[config.mk]
export PLATFORM = asap7
export DESIGN_NAME = dmem_responder
export DESIGN_NICKNAME = d
export VERILOG_FILES = /design/src/rtl/dmem_responder.sv
export SDC_FILE = /design/constraint.sdc
export NUM_CORES = 2
export LEC_CHECK = 0
export BUFFER_PORTS_ARGS = -buffer_cell BUFx4_ASAP7_75t_R
export CAP_MARGIN = 30
export CORE_MARGIN = 1.2
export CORE_UTILIZATION = 65
export CORNER = BC
export DETAILED_ROUTE_END_ITERATION = 10
export PLACE_DENSITY = 0.84
export SLEW_MARGIN = 0
export SYNTH_ARGS = -nofsm -noshare
export SYNTH_HDL_FRONTEND = slang
export SYNTH_SLANG_ARGS = --single-unit
[constraint.sdc]
# times in ps, capacitances in fF
create_clock -name clk -period 720 [get_ports clk]
set_clock_uncertainty 10 [all_clocks]
set_input_delay 108 -clock clk [delete_from_list [all_inputs] [get_ports clk]]
set_output_delay 108 -clock clk [all_outputs]
set_load 1 [all_outputs]
[src/rtl/dmem_responder.sv]
// Single-port word memory behind a valid/ready request/response handshake with
// a fixed number of wait states. Define DMEM_PARITY_EN to store a parity bit per word.
module dmem_responder #(
    parameter int unsigned WAIT_CYCLES = 2,
    parameter int unsigned DEPTH       = 128
) (
    input  logic        clk,
    input  logic        rst_n,
    input  logic        req_valid,
    output logic        req_ready,
    input  logic        req_write,
    input  logic [6:0]  req_addr,
    input  logic [31:0] req_wdata,
    input  logic        inj_par_err,
    output logic        rsp_valid,
    input  logic        rsp_ready,
    output logic [31:0] rsp_rdata,
    output logic        rsp_err
);

    localparam int unsigned ADDR_W   = 7;
    localparam int unsigned DATA_W   = 32;
    localparam int unsigned CNT_W    = 4;
    localparam int unsigned CNT_LOAD = (WAIT_CYCLES == 0) ? 0 : WAIT_CYCLES - 1;

    typedef struct packed {
        logic              write;
        logic [ADDR_W-1:0] addr;
        logic [DATA_W-1:0] wdata;
        logic              inj;
    } req_t;

    typedef enum logic [1:0] {
        IDLE = 2'd0,
        WAIT = 2'd1,
        RESP = 2'd2
    } state_t;

    state_t            state_q, state_d;
    logic [CNT_W-1:0]  cnt_q, cnt_d;
    req_t              req_q, req_in, op;
    logic              accept;
    logic              commit;
    logic              wr_en;
    logic [DATA_W-1:0] mem [DEPTH];

    assign accept = req_valid && req_ready;
    assign req_in = '{write: req_write, addr: req_addr, wdata: req_wdata, inj: inj_par_err};

    // With zero wait states the commit edge is the accept edge, so use the live request.
    assign op = (state_q == IDLE) ? req_in : req_q;

    // No memory update while reset is held.
    assign wr_en = rst_n && commit && op.write;

    // Next-state and commit-strobe decode.
    always_comb begin
        state_d = state_q;
        cnt_d   = cnt_q;
        commit  = 1'b0;
        case (state_q)
            IDLE: begin
                if (accept) begin
                    if (WAIT_CYCLES == 0) begin
                        state_d = RESP;
                        commit  = 1'b1;
                    end else begin
                        state_d = WAIT;
                        cnt_d   = CNT_W'(CNT_LOAD);
                    end
                end
            end
            WAIT: begin
                if (cnt_q == '0) begin
                    state_d = RESP;
                    commit  = 1'b1;
                end else begin
                    cnt_d = cnt_q - CNT_W'(1);
                end
            end
            RESP: begin
                if (rsp_ready) begin
                    state_d = IDLE;
                end
            end
            default: state_d = IDLE;
        endcase
    end

    // State, counter, handshake flags and latched request.
    always_ff @(posedge clk or negedge rst_n) begin
        if (!rst_n) begin
            state_q   <= IDLE;
            cnt_q     <= '0;
            req_ready <= 1'b1;
            rsp_valid <= 1'b0;
            req_q     <= '0;
        end else begin
            state_q   <= state_d;
            cnt_q     <= cnt_d;
            req_ready <= (state_d == IDLE);
            rsp_valid <= (state_d == RESP);
            if (accept) begin
                req_q <= req_in;
            end
        end
    end

    always_ff @(posedge clk or negedge rst_n) begin
        if (!rst_n) begin
            rsp_rdata <= '0;
        end else if (commit) begin
            rsp_rdata <= op.write ? '0 : mem[op.addr];
        end
    end

    // Storage is deliberately left out of reset.
    always_ff @(posedge clk) begin
        if (wr_en) begin
            mem[op.addr] <= op.wdata;
        end
    end

`ifdef DMEM_PARITY_EN
    logic mem_par [DEPTH];

    always_ff @(posedge clk) begin
        if (wr_en) begin
            mem_par[op.addr] <= (^op.wdata) ^ op.inj;
        end
    end

    always_ff @(posedge clk or negedge rst_n) begin
        if (!rst_n) begin
            rsp_err <= 1'b0;
        end else if (commit) begin
            rsp_err <= !op.write && ((^mem[op.addr]) != mem_par[op.addr]);
        end
    end
`else
    logic unused_inj;

    assign unused_inj = op.inj;
    assign rsp_err    = 1'b0;
`endif

endmodule

==> results.md <==
| Metric | Value |
|---|---|
| Synth async-reset ratio | 1.89% |
| Number of buffers and inverters on the critical path | 2 |
| I/O pins | 80 |
| Starting density of the core | 65.2% |
| Most used cell, CP | BUFx24 |
| Setup repair after global routing missed its margin | no |
| Yosys warning count | 1 |
| Sequence of cells on the critical path | NAND3x2 > NAND2x2 > BUFx24 > BUFx24 > OAI21x1 > AO32x1 > OA21x2 > OA31x2 > OR4x1 > AO22x2 |
| Number of core rows | 248 |
| Avg Vias per Cell | 9.33 |
| Number of violations of the max-capacitance limit | 0 |
| Highest clock rate | 1590 MHz |
| Cells resized by post-CTS repair | 0 |
| Kind of cell adding the most delay to the critical path | simple AND/OR/NAND/NOR gates |
| Total area of multi-input combinational cells | 0.00149 mm² |
| Library cells used by synthesis | 34 |
| Maximum fanout encountered on the critical timing path | 88 |
| Main synth FF type | DFFHQNx1 |
| Power per standard cell area | 11,700 mW/mm² |
| CTS tree | done |
| Final worst hold slack | 25.9 ps |
| Final Routed Wirelength | 72.0 mm |
| Post-detail-place hpwl | 43.3 mm |
| Classification of the worst-slack hold path | in -> reg |
| End point of the worst hold path | req_q[36] |
| Worst vdd ir | 6.83 mV |
| Hold-critical path depth | 3 |
| Overflow left after global routing | 0 |
| Cell area after synthesis | 0.00293 mm² |
| Die area | 0.00484 mm² |
| Startpoint of the lowest-slack register-to-register path | state_q[0] |
| Wire length on M2 | 23.2 mm |
| First-pass iteration count of the detailed router | 5 |
| Share of post-route cells with drive strength above 1 | 33.9% |
| Pins over their slew limit | 33 |
| Total power draw | 0.0349 W |
| Clock Pin Slew Worst Setup and Hold Paths | 14 ps |
| DRT iter0 DRCs | 5,023 |
| Most common cell after layout, fill and taps aside | NAND2x1 |
| Maximum number of pins on one net before global-route repair | 236 |
| Fill cells | 21.1k |
| Number of nets still failing antenna checks after routing | 0 |
| Number of CTS-inserted buffers | 207 |
| Fin. Hold Viols | 0 |
| Vias in the first global route | 172k |
| Sequential standard cell area | 0.00122 mm² |
| Worst reg-to-reg path cell count | 10 |
| Post-route DRC | 0 |
| Number of nets in the final layout | 20.8k |
| Combined global-route utilization of all metal layers | 17.0% |
| LEAKAGE | 2130 nW |
| Register-to-register setup slack | 93 ps |
| Gate Count Post-Synth | 22.2k |
| CP max-delay cell | NAND3x2 |
| Placer Congestion | 0.607 |
| Violations in the final reports | max-slew violations |
| Worst reg2reg endpoint | rsp_rdata[27] |
| Slew of the pin with the lowest slew margin | 334 ps |
| Data required time of the critical path | 807 ps |
| Period Utilization, post-route | 87.1% |
| Wire length of the first global-routing pass | 104 mm |
| Leading cell types in the layout, fill and taps excluded | NAND2x1, OA21x2, DFFHQNx1, OAI21x1, INVx1 |
| Antenna diode count | 0 |
| CTS HTree Levels | 4 |
| Clock insertion delay at the later pin of the skew report | 117 ps |
| Synth-to-layout area growth | 1.39% |
| Critical setup path kind | reg -> reg |
| Category of the worst setup path launch point | flop |
| Result of the run | finished, violations left |
| Max clock buf depth | 4 |
| Total M4 wirelength after detailed routing | 12.0 mm |
| Data arrival at the endpoint of the critical path | 715 ps |
| Synthesized flop and latch total | 4,175 |
| Crit path largest cell delay | 82 ps |
| Setup Viol. Count Final | 0 |
| CTS root buf | BUFx16f |
| Average size of a mapped cell | 0.132 µm² |
| Die span in x | 69.6 µm |
| Hold_sp | req_addr[3] |
| Total core area | 0.00449 mm² |
| Routed WL per cell | 3.32 µm |
| Beginning of the critical path | state_q[0] |
| Worst slew slack as a fraction of its limit | -4.29% |
| Post-layout minimum cycle time | 627 ps |
| Final total negative setup slack | 0 ps |
| Via count | 202k |
| Sinks on Clock Net | 4,175 |
| Type of destination of the critical path | flop |
| Height of the die | 69.6 µm |
| Placement Setup Slack | 144 ps |
| M3 wirelength from detailed routing | 34.1 mm |
| Port bufs | 77 |
| Worst path setup slack after routing | 92.8 ps |
| Seq/Total Area, Yosys | 41.8% |
==> where the power goes <==
group | switching, W | leakage (nW) | total (W) | internal [W]
combinational | 0.0108 | 1490 | 0.0168 | 0.00598
clock | 0.00321 | 121 | 0.00799 | 0.00478
sequential | 0.000442 | 516 | 0.0101 | 0.00969
total | 0.0144 | 2130 | 0.0349 | 0.0204
==> routing by layer <==
layer | track usage, % | share of wire [%]
M2 | 39.6 | 32
M3 | 33.9 | 47
M4 | 5.61 | 17
M5 | 3.98 | 3.7
M6 | 0.0557 | 0.071
M7 | 0.0994 | 0.067
==> worst max-delay path by stage <==
stage / to / slack [ps] / cells after the start
4_1_cts: mem[125][29] / 158 / 9
2_1_floorplan: mem[38][10] / 360 / 11
3_5_place_dp: rsp_rdata[27] / 144 / 10
6_report: rsp_rdata[27] / 93 / 10
3_3_place_gp: mem[95][18] / 141 / 9
5_1_grt: rsp_rdata[31] / 81 / 10
==> flip-flops by register name (all words and copies together) (netlist names) <==
signal and count:
rsp_valid 1, state_q 1, mem 4096, req_ready 1
cnt_q 4, req_q 40, rsp_rdata 32
==> repair_timing <==
item	4_1_cts	5_1_grt
setup buffers	0	0
endpoints found under the hold margin	51	0
hold buffers	80	0
==> metrics by stage <==
step | utilization (%) | std cells | instance area, µm²
finish | 66.2 | 21700 | 2970
detailed placement | 63.3 | 21200 | 2850
global route | 66.2 | 21700 | 2970
CTS | 66.1 | 21700 | 2970
floorplan | - | 22300 | 2940
global placement | 63.2 | 21200 | 2840
==> kinds of logic after synthesis <==
family | count (synthesis) | share of synthesized area [%]
AOI/OAI and AO/OA | 7801 | 29.7
buffers and inverters | 3274 | 7.64
DFF | 4175 | 41.8
other | 2 | 0.00298
and+or+nand+nor | 6952 | 20.9
==> tightest hold or removal path: cells and delay by family <==
kind            cells  cell delay (ps)
compound gates      1               15
buf+inv             2               30
==> cell type report <==
cell class,count,share of cell area [%]
inverter,813,1.20
multi-input combinational,14800,50.0
timing repair buffer,728,2.70
tap,746,0.732
sequential,4175,41.2
clock inverter,57,0.210
clock buffer,319,3.83
tie,80,0.118
==> cells in the mapped netlist, types with 14 or more instances <==
cell | count | share of area (%)
OA21x2 | 4614 | 16
DFFASRHQNx1 | 79 | 1.0
OA211x2 | 769 | 3.1
AOI211x1 | 256 | 1.5
OR4x1 | 289 | 1.0
BUFx4f | 34 | 0.14
OAI21x1 | 1026 | 4.1
INVx1 | 813 | 1.2
OA31x2 | 128 | 0.95
OR3x1 | 898 | 2.7
BUFx2 | 1978 | 4.9
BUFx6f | 14 | 0.070
AO33x2 | 256 | 1.3
AO22x2 | 32 | 0.16
NAND2x1 | 5653 | 17
AO22x1 | 128 | 0.57
AO21x1 | 333 | 0.99
AO32x1 | 256 | 1.0
BUFx3 | 429 | 1.3
NOR2x1 | 78 | 0.23
DFFHQNx1 | 4096 | 41
Note: power is estimated with default switching activity, not from simulation.
